**src/rtl/fifo_rd_stream.sv**
```systemverilog
// fifo_rd_stream
//   Read-side controller for fifo_sync. Drains the FIFO through its
//   rd_en/dout/empty port and presents the words as a valid/ready stream.
//   A 3-entry output buffer absorbs the FIFO's one-cycle read latency and
//   downstream back-pressure.
//
// Ports
//   clk         rising-edge clock
//   reset       synchronous, active-low reset
//   enable      permits new FIFO reads
//   flush       one-cycle pulse; discards buffered and in-flight words
//   fifo_empty  FIFO empty flag
//   fifo_dout   FIFO read data, valid the cycle after fifo_rd_en
//   fifo_rd_en  registered FIFO read strobe
//   m_valid     output word available
//   m_ready     consumer accepts the word
//   m_data      output word (buffer head)
//   words_out   completed output handshakes, wraps modulo 2^CNT_W
//   busy        high when not in IDLE
module fifo_rd_stream #(
  parameter int unsigned WIDTH = 8,
  parameter int unsigned CNT_W = 16
) (
  input  logic             clk,
  input  logic             reset,
  input  logic             enable,
  input  logic             flush,
  input  logic             fifo_empty,
  input  logic [WIDTH-1:0] fifo_dout,
  output logic             fifo_rd_en,
  output logic             m_valid,
  input  logic             m_ready,
  output logic [WIDTH-1:0] m_data,
  output logic [CNT_W-1:0] words_out,
  output logic             busy
);

  typedef enum logic [1:0] {
    IDLE  = 2'd0,
    RUN   = 2'd1,
    DRAIN = 2'd2
  } state_t;

  state_t           state_q, state_d;
  logic [1:0]       occ_q, occ_d;
  logic             inflight_q, inflight_d;
  logic             rd_en_q, rd_en_d;
  logic [1:0]       rd_ptr_q, wr_ptr_q;
  logic [WIDTH-1:0] mem_q [3];
  logic [CNT_W-1:0] cnt_q;
  logic             pop;
  logic             capture;

  function automatic logic [1:0] ptr_inc(input logic [1:0] p);
    return (p == 2'd2) ? 2'd0 : p + 2'd1;
  endfunction

  assign m_valid    = (occ_q != 2'd0);
  assign m_data     = mem_q[rd_ptr_q];
  assign fifo_rd_en = rd_en_q;
  assign words_out  = cnt_q;
  assign busy       = (state_q != IDLE);

  always_comb begin
    pop     = m_valid && m_ready;
    capture = inflight_q;

    occ_d = occ_q;
    if (flush) begin
      occ_d = '0;
    end else if (capture && !pop) begin
      occ_d = occ_q + 2'd1;
    end else if (!capture && pop) begin
      occ_d = occ_q - 2'd1;
    end

    // A read issued now lands one cycle later; dropping it here on flush
    // is what discards the word still travelling out of the FIFO.
    inflight_d = rd_en_q && !flush;

    // Issue decision uses next-cycle occupancy so that words buffered,
    // landing and newly requested never exceed the 3 buffer slots; this
    // keeps m_ready out of any combinational path to fifo_rd_en.
    rd_en_d = (state_q == RUN) && enable && !flush && !fifo_empty &&
              (({1'b0, occ_d} + {2'b00, inflight_d}) < 3'd3);

    state_d = state_q;
    unique case (state_q)
      IDLE:  if (enable) state_d = RUN;
      RUN:   if (!enable) state_d = DRAIN;
      DRAIN: begin
        if (enable) begin
          state_d = RUN;
        end else if (!inflight_q && (occ_q == 2'd0)) begin
          state_d = IDLE;
        end
      end
      default: state_d = IDLE;
    endcase
    if (flush) begin
      state_d = enable ? RUN : IDLE;
    end
  end

  always_ff @(posedge clk) begin
    if (!reset) begin
      state_q    <= IDLE;
      occ_q      <= '0;
      inflight_q <= 1'b0;
      rd_en_q    <= 1'b0;
      rd_ptr_q   <= '0;
      wr_ptr_q   <= '0;
      cnt_q      <= '0;
      for (int unsigned i = 0; i < 3; i++) begin
        mem_q[i] <= '0;
      end
    end else begin
      state_q    <= state_d;
      occ_q      <= occ_d;
      inflight_q <= inflight_d;
      rd_en_q    <= rd_en_d;
      if (flush) begin
        // Handshake and landing word in the flush cycle are both dropped.
        rd_ptr_q <= '0;
        wr_ptr_q <= '0;
      end else begin
        if (capture) begin
          mem_q[wr_ptr_q] <= fifo_dout;
          wr_ptr_q        <= ptr_inc(wr_ptr_q);
        end
        if (pop) begin
          rd_ptr_q <= ptr_inc(rd_ptr_q);
          cnt_q    <= cnt_q + CNT_W'(1);
        end
      end
    end
  end

endmodule

```
**config.mk**
```make
export PLATFORM = ihp-sg13g2
export DESIGN_NAME = fifo_rd_stream
export DESIGN_NICKNAME = d
export VERILOG_FILES = /design/src/rtl/fifo_rd_stream.sv
export SDC_FILE = /design/constraint.sdc
export NUM_CORES = 1
export LEC_CHECK = 0
export BUFFER_PORTS_ARGS = -buffer_cell sg13g2_buf_4
export CORE_ASPECT_RATIO = 1.2
export CORE_MARGIN = 20
export CORE_UTILIZATION = 50
export DETAILED_ROUTE_END_ITERATION = 6
export PLACE_DENSITY = 0.79
export SLEW_MARGIN = 20
export SYNTH_ARGS = -nofsm -noshare
export SYNTH_HDL_FRONTEND = slang
export SYNTH_SLANG_ARGS = --single-unit
```
**constraint.sdc**
```tcl
create_clock -name clk -period 3.5 [get_ports clk]
set_clock_uncertainty 0.15 [all_clocks]
set_input_delay 0.175 -clock clk [delete_from_list [all_inputs] [get_ports clk]]
set_output_delay 0.175 -clock clk [all_outputs]
set_load 0.02 [all_outputs]
```
**ihp-sg13g2_excerpts/config.mk**
```make
# Some lines of ihp-sg13g2/config.mk
# A value set with ?= is a default, which the design's own settings replace.
export DONT_USE_CELLS += \
sg13g2_lgcp_1 \
sg13g2_sighold \
sg13g2_slgcp_1 \
sg13g2_dfrbp_2
export IO_PLACER_V ?= Metal2
export IO_PLACER_H ?= Metal3
export MIN_ROUTING_LAYER    ?= Metal2
export MAX_ROUTING_LAYER    ?= Metal5
```
**ihp-sg13g2_excerpts/tech.lef**
```lef
# Some lines of ihp-sg13g2/lef/sg13g2_tech.lef
LAYER Metal1
  TYPE ROUTING ;
  DIRECTION HORIZONTAL ;
  PITCH 0.42 ;
  WIDTH 0.16 ;
END Metal1
LAYER Metal2
  TYPE ROUTING ;
  DIRECTION VERTICAL ;
  PITCH 0.48 ;
  WIDTH 0.20 ;
END Metal2
LAYER Metal3
  TYPE ROUTING ;
  DIRECTION HORIZONTAL ;
  PITCH 0.42 ;
  WIDTH 0.20 ;
END Metal3
LAYER Metal4
  TYPE ROUTING ;
  DIRECTION VERTICAL ;
  PITCH 0.48 ;
  WIDTH 0.20 ;
END Metal4
LAYER Metal5
  TYPE ROUTING ;
  DIRECTION HORIZONTAL ;
  PITCH 0.42 ;
  WIDTH 0.20 ;
END Metal5
# Some lines of ihp-sg13g2/lef/sg13g2_stdcell.lef
SITE CoreSite
  CLASS CORE ;
  SIZE 0.48 BY 3.78 ;
END CoreSite
```
**ihp-sg13g2_excerpts/setRC.tcl**
```tcl
# Some lines of ihp-sg13g2/setRC.tcl
# kohm/um and pF/um, for estimates until the routed wires are extracted.
set_layer_rc -layer Metal2 -resistance 2.53519E-03 -capacitance 1.69121E-04
set_layer_rc -layer Metal3 -resistance 1.54329E-03 -capacitance 1.82832E-04
set_layer_rc -layer Metal4 -resistance 6.31424E-04 -capacitance 1.66454E-04
set_layer_rc -layer Metal5 -resistance 6.84051E-04 -capacitance 8.57431E-05
set_wire_rc -signal -resistance 2.07259E-03 -capacitance 1.73072E-04
set_wire_rc -clock -resistance 2.48603E-03 -capacitance 1.44812E-04
```
**ihp-sg13g2_excerpts/cells.lib**
```liberty
/* Excerpt of the cell library that the flow read, with its values unchanged. It holds, for a
   selection of cell families, the type with the most total area after synthesis of the first run.
   It also covers part of the worst setup path after layout of the first run. Some of that path's
   arcs have their delay table, with only the index points near the path's slews and loads. Of an
   arc's conditions, only those that set its delay on the path are kept. Other cells, attributes and
   tables are omitted. */
/* ihp-sg13g2/lib/sg13g2_stdcell_typ_1p20V_25C.lib */
library (sg13g2_stdcell_typ_1p20V_25C) {
  delay_model : table_lookup;
  capacitive_load_unit (1,pf);
  leakage_power_unit : "1pW";
  time_unit : "1ns";
  voltage_unit : "1V";
  nom_temperature : 25;
  nom_voltage : 1.2;
  operating_conditions (sg13g2_stdcell_typ_1p20V_25C) {
    process : 1;
    temperature : 25;
    voltage : 1.2;
  }
  lu_table_template (TIMING_DELAY_7x7ds1) {
    variable_1 : input_net_transition;
    variable_2 : total_output_net_capacitance;
  }
  cell (sg13g2_dfrbpq_1) {
    area : 48.9888;
    cell_leakage_power : 510.516;
    pin (Q) {
      direction : "output";
      function : "IQ";
    }
    pin (CLK) {
      direction : "input";
      capacitance : 0.00276968;
    }
    pin (D) {
      direction : "input";
      capacitance : 0.00141962;
    }
    pin (RESET_B) {
      direction : "input";
      capacitance : 0.00508666;
    }
    ff (IQ,IQN) {
      clear : "RESET_B'";
      clocked_on : "CLK";
      next_state : "D";
    }
  }
  cell (sg13g2_dlygate4sd3_1) {
    area : 16.3296;
    pin (X) {
      direction : "output";
      function : "A";
      timing () {
        related_pin : "A";
        timing_sense : positive_unate;
        timing_type : combinational;
        cell_rise (TIMING_DELAY_7x7ds1) {
          index_1 ("0.0186, 0.0966");
          index_2 ("0.001, 0.0234");
          values ( \
            "0.345051, 0.422955", \
            "0.385669, 0.463611" \
          );
        }
      }
    }
    pin (A) {
      direction : "input";
      capacitance : 0.00150175;
    }
  }
  cell (sg13g2_mux4_1) {
    area : 38.1024;
    cell_leakage_power : 464.975;
    pin (X) {
      direction : "output";
      function : "(A0*(!S0*!S1))+(A1*(S0*!S1))+(A2*(!S0*S1))+(A3*(S0*S1))";
    }
    pin (A0) {
      direction : "input";
      capacitance : 0.0027824;
    }
    pin (A1) {
      direction : "input";
      capacitance : 0.00275974;
    }
    pin (A2) {
      direction : "input";
      capacitance : 0.00278105;
    }
    pin (A3) {
      direction : "input";
      capacitance : 0.00284281;
    }
    pin (S0) {
      direction : "input";
      capacitance : 0.00824878;
    }
    pin (S1) {
      direction : "input";
      capacitance : 0.00501805;
    }
  }
  cell (sg13g2_nand2_1) {
    area : 7.2576;
    cell_leakage_power : 81.2456;
    pin (Y) {
      direction : "output";
      function : "!(A*B)";
      timing () {
        related_pin : "B";
        timing_sense : negative_unate;
        timing_type : combinational;
        cell_fall (TIMING_DELAY_7x7ds1) {
          index_1 ("0.0966, 0.174, 0.3294");
          index_2 ("0.001, 0.0234");
          values ( \
            "0.0596944, 0.16506", \
            "0.0739712, 0.196359", \
            "0.0923331, 0.247586" \
          );
        }
      }
    }
    pin (A) {
      direction : "input";
      capacitance : 0.00288593;
    }
    pin (B) {
      direction : "input";
      capacitance : 0.00297812;
    }
  }
  cell (sg13g2_nor3_2) {
    area : 16.3296;
    pin (Y) {
      direction : "output";
      function : "!(A+B+C)";
      timing () {
        related_pin : "B";
        timing_sense : negative_unate;
        timing_type : combinational;
        cell_rise (TIMING_DELAY_7x7ds1) {
          index_1 ("0.0186, 0.0966, 0.174");
          index_2 ("0.001, 0.0468");
          values ( \
            "0.0646975, 0.269395", \
            "0.0892436, 0.298488", \
            "0.103805, 0.324675" \
          );
        }
      }
    }
    pin (A) {
      direction : "input";
      capacitance : 0.00575969;
    }
    pin (B) {
      direction : "input";
      capacitance : 0.0057518;
    }
    pin (C) {
      direction : "input";
      capacitance : 0.00557185;
    }
  }
  cell (sg13g2_o21ai_1) {
    area : 9.072;
    pin (Y) {
      direction : "output";
      function : "!((A1+A2)*B1)";
      timing () {
        related_pin : "B1";
        timing_sense : negative_unate;
        timing_type : combinational;
        when : "(!A1 * A2)";
        cell_rise (TIMING_DELAY_7x7ds1) {
          index_1 ("0.0186, 0.0966");
          index_2 ("0.001, 0.0234, 0.039");
          values ( \
            "0.0262113, 0.103863, 0.156151", \
            "0.049992, 0.147256, 0.200681" \
          );
        }
      }
    }
    pin (A1) {
      direction : "input";
      capacitance : 0.00337155;
    }
    pin (A2) {
      direction : "input";
      capacitance : 0.0033406;
    }
    pin (B1) {
      direction : "input";
      capacitance : 0.00320963;
    }
  }
}
```
# [After elaboration in Yosys (flattened, before gate mapping)]
# Memories as Yosys holds them, arrays and structs flattened. A register that Yosys moved wholly into a read port is not among the register bits.
# Index checks and enable logic that the tools add are counted.
[word_totals] regBits=26 mem_bits_rw=24 in_bits=14 out_inout_bits=27 elab_cells=67 n_memories=1
[classes] add_sub_neg=6 magnitude_cmp=1 eq_ne=7 mux=22 bitwise_logic=2 n_reduce_logical=21
[mem_list] name="mem_q" depth=3 word_bits=8 read_ports=1 rd_ports_with_merged_regs=1 write_ports=3 line="49" source="logic [WIDTH-1:0] mem_q [3];"
[op_table] op="2-bit two-way mux" count=13
[op_table] op="16-bit by 1-bit adder with 16-bit output (second input constant)" count=1
[op_table] op="1-bit logical AND" count=9
[op_table] op="8-bit two-way mux" count=1
[op_table] op="8-bit OR reduction" count=1
[op_table] op="1-bit two-way mux" count=7
[op_table] op="2-bit by 1-bit adder with 2-bit output (second input constant)" count=3
[op_table] op="2-bit == test (second input constant)" count=3
[op_table] op="3-bit != test (second input constant)" count=2
[op_table] op="2-bit one-hot mux with 3 select lines" count=1
[op_table] op="1-bit logical NOT" count=4
[op_table] op="2-bit logical NOT" count=2
[op_table] op="4-bit != test (second input constant)" count=1
[op_table] op="2-bit nonzero test" count=2
[op_table] op="2-bit by 1-bit adder with 3-bit output" count=1
[op_table] op="3-bit by 2-bit less-than comparator with 1-bit output (second input constant)" count=1
[op_table] op="3-bit AND reduction" count=1
[op_table] op="2-bit by 1-bit == test with 1-bit output (second input constant)" count=1
[op_table] op="1-bit inverter" count=2
[op_table] op="2-bit AND reduction" count=1
[op_table] op="2-bit OR reduction" count=1
[op_table] op="2-bit by 1-bit subtractor with 2-bit output (second input constant)" count=1

# [Longest topological paths before layout]
# Gate-level depths: netlist of the first run.
[depth] depth_word=9 mapped_depth=7

# [Least setup slack after synthesis of the first run]
# No wires, ideal clock.
[synth_path] path_kind="register to register" from="register cnt_q[5], in the netlist words_out[5]" to="register cnt_q[14], in the netlist words_out[14]" t_arrival_ps=965 path_slack_ps=2263 stages_incl_launch_ff=6 path_buffers=1 path_cell_list="dfrbpq_1 nand4_1 or2_1 buf_1 nor3_1 mux2_1"
[synth_via] elab_chain_cells=1
[synth_lines] item="start, declared" line="50" source="logic [CNT_W-1:0] cnt_q;"
[synth_lines] item="start signal, assigned" line="133" source="cnt_q <= cnt_q + CNT_W'(1);"
[synth_lines] item="16-bit by 1-bit adder with 16-bit output" line="133"
# No other way between the ends.
# A chain may end at the register's enable or synchronous reset.

# [Use of the excerpt's cells after synthesis of the first run]
[synth_cell_usage] cell_type="dfrbpq_1" count=60 total_area_um2=2939.3
[synth_cell_usage] cell_type="nand2_1" count=53 total_area_um2=384.7
[synth_cell_usage] cell_type="mux4_1" count=8 total_area_um2=304.8
[synth_cell_usage] cell_type="o21ai_1" count=32 total_area_um2=290.3
[synth_cell_usage] cell_type="nor3_2" count=5 total_area_um2=81.6
[synth_cell_usage] cell_type="types not in the excerpt (26)" count=128 total_area_um2=1368.0
[synth_cell_usage] cell_type="total" count=286 total_area_um2=5368.8

# [Cell delays on the worst setup path of the routed design of the first run]
# Loads are pin plus wire capacitance. Wire resistance can move a delay away from a plain table lookup.
[layout_path_start] path_kind="input to register" input_arrival_ns=0.1750
[layout_path_arcs] cell_type="dlygate4sd3_1" pins="A->X" edges="rise->rise" wire_delay_in_ns=0.0000 input_slew_ns=0.0000 fanout=1 load_cap_pF=0.0062 cell_delay_ns=0.3535 t_out_ns=0.5285
[layout_path_arcs] cell_type="buf_4" pins="A->X" edges="rise->rise" wire_delay_in_ns=0.0001 input_slew_ns=0.0457 fanout=6 load_cap_pF=0.0281 cell_delay_ns=0.1075 t_out_ns=0.6361
[layout_path_arcs] cell_type="nand2b_1" pins="B->Y" edges="rise->fall" wire_delay_in_ns=0.0005 input_slew_ns=0.0442 fanout=7 load_cap_pF=0.0296 cell_delay_ns=0.1695 t_out_ns=0.8060
[layout_path_arcs] cell_type="buf_1" pins="A->X" edges="fall->fall" wire_delay_in_ns=0.0004 input_slew_ns=0.1772 fanout=4 load_cap_pF=0.0266 cell_delay_ns=0.1711 t_out_ns=0.9776
[layout_path_arcs] cell_type="nor3_2" pins="B->Y" edges="fall->rise" wire_delay_in_ns=0.0004 input_slew_ns=0.0898 fanout=4 load_cap_pF=0.0170 cell_delay_ns=0.1601 t_out_ns=1.1380
[layout_path_arcs] cell_type="buf_1" pins="A->X" edges="rise->rise" wire_delay_in_ns=0.0002 input_slew_ns=0.1494 fanout=6 load_cap_pF=0.0257 cell_delay_ns=0.1701 t_out_ns=1.3083
[layout_path_arcs] cell_type="buf_1" pins="A->X" edges="rise->rise" wire_delay_in_ns=0.0004 input_slew_ns=0.1113 fanout=8 load_cap_pF=0.0350 cell_delay_ns=0.1855 t_out_ns=1.4942
[layout_path_arcs] cell_type="nand2_1" pins="B->Y" edges="rise->fall" wire_delay_in_ns=0.0006 input_slew_ns=0.1484 fanout=1 load_cap_pF=0.0052 cell_delay_ns=0.0913 t_out_ns=1.5861
[layout_path_arcs] cell_type="o21ai_1" pins="B1->Y" edges="fall->rise" wire_delay_in_ns=0.0001 input_slew_ns=0.0547 fanout=1 load_cap_pF=0.0034 cell_delay_ns=0.0464 t_out_ns=1.6326
[layout_path_end] t_arrival_ns=1.6326 t_required_ns=3.5476 path_slack_ns=1.9150

==> metrics, run 1 <==
number of max-cap violations 0; failing checks max-fanout violations; Port Buf Inserts 40; Reg power frac 61.6%; drt drc 0; Final Critical Period 1.58 ns; placed cell count 387; combinational power share 2.9%; Yosys cell types 31; Slew headroom 83.9%; final slew viol count 0; vias in the first global route 2357; DP HPWL 6650 um; Setup TNS 0 ns; CP Max Fanout 8; HP Class reg -> reg; max-fanout violation count 1; Detail Route Antenna Nets 0; final period utilization 45.3%; VDD IR max 2.48 mV; Area Growth Syn to Fin 29.7%; ys flop type dfrbpq_1; LEAKAGE 254 nW; RSZ-0062 raised after global routing no; Metal4 Routed Length 70 um; worst-margin pin slew 0.403 ns; global route overflow 0; Internal 1.30 mW; Avg Cell Area, Syn 18.8 um2; DIE WIDTH 135 um; worst slack, placed 1.96 ns; share of cells above drive strength 1 15.2%; number of synthesized register bits 60; layout net count 434; Finished Layout Cells 422; Via density 5.24; Highest Clock Rate 631 MHz; critical path arrival 1.63 ns; Filler Cell Count 496; Metal2 WL 4970 um; Mapped Area 5370 um2; slowest cell on the critical path dlygate4sd3_1; CP peak stage delay 0.35 ns; Die ar. 20700 um2; Top delay family on crit path buffers and inverters; sw power 215 uW; Tot Pwr 1.52 mW; Net Sw Frac 14.2%; Metal3 wire length 3570 um; Critical Path RT 3.55 ns; Core ar. 10300 um2; Tot GR Track Use 6.29%; final hold viol count 0; setup bufs post-CTS 0; initial antenna violation count 0; clock buffer depth 2; clock power share 35.4%; RePlAce Congestion 0.517; post-synthesis sequential area ratio 54.7%; Top-Level Pins 41; status finished, violations left; Die Span Y 154 um; final setup violation count 0; Clock Latency Late Sink 0.33 ns; vias 2211; DRT iter0 DRCs 115; routed len/inst 20.4 um; H-tree Lvls 4; clock slew at reported path FFs 0.03 ns; cells after synthesis 286; Syn. warnings 1; row count 29; cts repair resizes 0; tap cells 0; Num Clock Sinks 60; CTS Buf Count 17; clock root buffer buf_4; cells along the critical path dlygate4sd3_1, buf_4, nand2b_1, buf_1, nor3_2, buf_1, buf_1, nand2_1, o21ai_1; Pre-antenna DRT Iters 4; CTS tree done; # diodes 0; critical path class in -> reg; WL final 8610 um; first-pass GRT wire length 14300 um; final worst slack 1.92 ns; Power Dens Cells 218 nW/um2; most used cell, CP buf_1; Starting Density 52.1%; Crit. End Element register; worst path bufs/invs 5; pin count of the biggest net entering global routing 17; Critical Path Source Type primary input
-- final timing paths --
kind | to | slack, ns | depth (start not counted) | from
worst max-delay path | mem_q[1][3] | 1.92 | 9 | reset
worst min-delay path | mem_q[0][5] | 0.14 | 2 | mem_q[0][5]
worst max register to register | words_out[13] | 2.07 | 5 | occ_q[0]
worst min register to register | mem_q[0][5] | 0.14 | 2 | mem_q[0][5]
-- what timing repair did --
action                                  4_1_cts  5_1_grt
endpoints found under the setup margin        0        0
hold buffers                                 14        0
hold endpoints to repair                     49        0
-- state kept, by name (all words and copies together) (netlist names), named ones only --
| register | count |
|---|---|
| wr_ptr_q | 2 |
| state_q | 2 |
| fifo_rd_en | 1 |
| words_out | 16 |
| occ_q | 2 |
| capture | 1 |
| rd_ptr_q | 2 |
| mem_q | 32 |
-- layout make-up --
type / instances / area (um2) / area share (%)
clock buffers: 17 / 392 / 5.63
inverters: 10 / 54.4 / 0.782
multi-input cells: 201 / 2190 / 31.5
flip-flops and latches: 60 / 2940 / 42.2
tie cells: 60 / 435 / 6.25
repair buffers: 70 / 925 / 13.3
clock inverters: 4 / 21.8 / 0.313
-- tightest hold or removal path, cell delays in order, from the launching register on --
cell and delay [ns]:
dfrbpq_1 0.18, nand2_1 0.04, o21ai_1 0.05
-- logic make-up after synthesis --
family	share of synthesized area (%)
mux	10.4
buf+inv	4.26
compound gates	7.67
xor+xnor	2.16
other cells	0.135
simple gates	20.6
flops	54.7
-- power by group through the flow --
stage,Clock [mW],Combinational [mW],Sequential (mW)
after floorplan,0,0.0189,0.943
after global placement,0,0.0337,0.943
after detailed placement,0,0.0339,0.944
after CTS,0.550,0.0434,0.934
after global routing,0.585,0.0492,0.934
final,0.537,0.0444,0.935
-- Yosys cell counts (5+ instances only) --
library cell   n  share of area, %
nand2_1       53               7.2
o21ai_1       32               5.4
a21oi_1        9               1.5
inv_1         10               1.0
nor3_1         7               1.2
xnor2_1        8               2.2
buf_1          7              0.95
nor3_2         5               1.5
and2_1        10               1.7
dfrbpq_1      60                55
nor2_1        22               3.0
mux4_1         8               5.7
mux2_1        14               4.7
-- layer usage --
layer	up-vias	part of all wire, %	track usage, %
Metal1	1244	-	-
Metal2	952	58	17.0
Metal3	15	41	9.09
Metal4	0	0.81	0
Metal5	-	0	0
-- placed cells by master, fill, tap and decap left out, types with 2 or more instances in the layout --
cell type,n
a21oi_1,9
a221oi_1,2
and2_1,10
buf_1,16
buf_4,41
buf_8,16
dfrbpq_1,60
dlygate4sd3_1,14
inv_1,14
mux2_1,14
mux4_1,8
nand2_1,53
nand2b_1,4
nand3_1,4
nand3b_1,2
nand4_1,4
nor2_1,22
nor2b_1,4
nor3_1,7
nor3_2,5
o21ai_1,32
or2_1,3
or3_1,4
tiehi,60
xnor2_1,8
-- stage by stage --
step	instance area, um2	hold WS [ns]	util, %
2_1_floorplan	5800	0.0837	-
3_3_place_gp	6320	0.133	61.3
3_5_place_dp	6320	0.136	61.3
4_1_cts	6960	0.145	67.5
5_1_grt	6960	0.154	67.5
6_report	6960	0.144	67.5
Note: power is estimated with default switching activity, not from simulation.
==> run 2: changes to the inputs <==
- ABC_AREA: default -> 1
- PLACE_DENSITY: 0.79 -> 0.83
- clock period: 3.5 -> 1.45 ns (I/O delays scaled with it)
==> metrics, run 2 <==
status finished, violations left; failing checks max-fanout violations, negative setup slack; critical path arrival 1.58 ns; final setup violation count 5; HP Class in -> reg; worst path bufs/invs 1; Core ar. 9750 um2; commonest cells after routing, fill and taps aside tiehi (60), dfrbpq_1 (55), inv_1 (48); post-synthesis sequential area ratio 57.4%; CTS Buf Count 17; slowest cell on the critical path dfrbpq_2; vias 2683; clock power share 35.1%; Num Clock Sinks 60; Slew headroom 91.3%; Syn. warnings 1; area occupied by multi-input gates 1900 um2; mux share of post-synthesis cell area 0%; combinational power share 3.4%; global route overflow 0; Crit. End Element register; Highest Clock Rate 654 MHz; critical path class reg -> reg; commonest non-fill, non-tap cell in the layout tiehi; RSZ-0062 raised after global routing yes; Tot GR Track Use 7.49%; simple-gate share of the synthesized area 23.1%; XOR/XNOR Fraction of Synth Area 0.283%; Final Critical Period 1.53 ns; VDD IR max 7.57 mV; cells after synthesis 329; drt drc 0; DP HPWL 7390 um; worst reg-to-reg setup slack -0.08 ns; clock slew at reported path FFs 0.03 ns; final core utilization 73.8%; CP peak stage delay 0.20 ns; share of cells above drive strength 1 20.8%; Area contributors post-synth dfrbpq_1 (57%), nand2_1 (6.4%), a21oi_1 (5.1%); Yosys cell types 22; largest family of logic cells by synthesized area simple AND/OR/NAND/NOR gates; Starting Density 52.5%; number of stages on the worst setup path 11; Tot Pwr 3.69 mW; Worst R2R End words_out[15]; number of synthesized register bits 60; final worst slack -0.0795 ns; ys flop type dfrbpq_1; clock buffer depth 2; Power Dens Cells 513 nW/um2; Top Metal Used Metal4; hold_ws 0.103 ns; Reg area 2950 um2; DRT iter0 DRCs 164; Internal 3.15 mW; Reg power frac 61.4%; reg2reg start words_out[0]; Detail Route Antenna Nets 0; complex-gate fraction of the synthesized area 12.2%; Top delay family on crit path simple AND/OR/NAND/NOR gates; top-area cell type share of the netlist area 57.4%; leading area contributor after synthesis dfrbpq_1; Die ar. 20000 um2; Critical path origin words_out[0]; routed len/inst 20.6 um; # diodes 0; Die Span Y 151 um; H-tree Lvls 4; Metal3 wire length 4180 um; pin count of the biggest net entering global routing 17; worst slack, placed 0.00848 ns; Via density 5.32; Clock Latency Late Sink 0.33 ns; worst-margin pin slew 0.217 ns; Biggest register mem_q; WL final 10400 um; clock root buffer buf_4; Net Sw Frac 14.5%; sw power 537 uW; Area Growth Syn to Fin 40.4%; Critical Path Source Type register; layout net count 516; DIE WIDTH 132 um; Pre-antenna DRT Iters 4; Metal2 WL 5750 um; Port Buf Inserts 40; max reg flops 32; Mapped Area 5120 um2; R2R depth 11; cells along the critical path nand2_2, nor3_2, nand4_1, nor3_2, nand4_1, buf_2, nor2_2, nand3_1, nand2_1, nand2_1, nor2b_1; vias in the first global route 2728; final hold viol count 0; first-pass GRT wire length 16400 um; max-fanout violation count 1; Avg Cell Area, Syn 15.6 um2; tap cells 0; final slew viol count 0; crit path to words_out[15]; top-count cell post-synth dfrbpq_1; Top-Level Pins 41; final period utilization 105%; RePlAce Congestion 0.496; CTS tree done; most frequent cells after synthesis dfrbpq_1 (60), inv_1 (48), nand2_1 (45), nor2_1 (36); Filler Cell Count 438; Critical Path RT 1.50 ns; initial antenna violation count 0; Metal4 Routed Length 462 um; CP Max Fanout 2; number of max-cap violations 0; LEAKAGE 210 nW; row count 28
[run 2: layout make-up]
type / instances / share of cell area [%]
Tie cell: 60 / 6.05
Inverter: 50 / 4.04
Clock buffer: 17 / 5.45
Timing Repair Buffer: 104 / 16.7
Clock inverter: 4 / 0.303
Sequential cell: 60 / 41.0
Multi-Input combinational cell: 209 / 26.4
[run 2: how the worst min path moves through the flow]
| stage | startpoint | endpoint | slack, ns | cells after the start |
|---|---|---|---|---|
| 2_1_floorplan | fifo_empty | fifo_rd_en | -0.02 | 1 |
| 3_3_place_gp | fifo_empty | fifo_rd_en | 0.06 | 2 |
| 3_5_place_dp | fifo_empty | fifo_rd_en | 0.07 | 2 |
| 4_1_cts | fifo_empty | fifo_rd_en | 0.09 | 3 |
| 5_1_grt | fifo_empty | fifo_rd_en | 0.07 | 3 |
| 6_report | fifo_empty | fifo_rd_en | 0.10 | 3 |
[run 2: power groups by stage]
stage | sequential [mW] | clock [mW] | combinational [mW]
after floorplan | 2.29 | 0 | 0.0548
after global placement | 2.29 | 0 | 0.0979
after detailed placement | 2.29 | 0 | 0.0995
after CTS | 2.27 | 1.32 | 0.122
after global routing | 2.27 | 1.40 | 0.141
final | 2.27 | 1.30 | 0.127
[run 2: what timing repair did]
item	CTS	global route
hold buffers	13	0
setup buffers	17	11
hold endpoints to repair	51	0
pin swaps	8	13
setup endpoints to repair	3	32
gates resized for setup	4	30
[run 2: through the flow]
stage          TNS [ns]  area (um2)  std cells
2_1_floorplan  -0.00433        5560        388
3_3_place_gp          0        6270        446
3_5_place_dp          0        6270        446
4_1_cts        -0.00200        7030        497
5_1_grt          -0.681        7190        504
6_report         -0.183        7190        504
[run 2: cells by family after synthesis]
family | after synthesis
AO/OA/AOI/OAI | 67
flip-flops | 60
AND/OR/NAND/NOR | 141
other | 1
XOR/XNOR | 1
buffers and inverters | 59
[run 2: worst register-to-register path, stage by stage (launching register included)]
cell      delay (ns)
dfrbpq_2        0.20
nand2_2         0.07
nor3_2          0.14
nand4_1         0.18
nor3_2          0.11
nand4_1         0.16
buf_2           0.13
nor2_2          0.05
nand3_1         0.07
nand2_1         0.04
nand2_1         0.06
nor2b_1         0.06
[run 2: per-layer routing]
metal / up-vias / track usage, %
Metal2: 1176 / 20.5
Metal4: 0 / 0.220
Metal5: - / 0
Metal1: 1417 / -
Metal3: 90 / 10.7
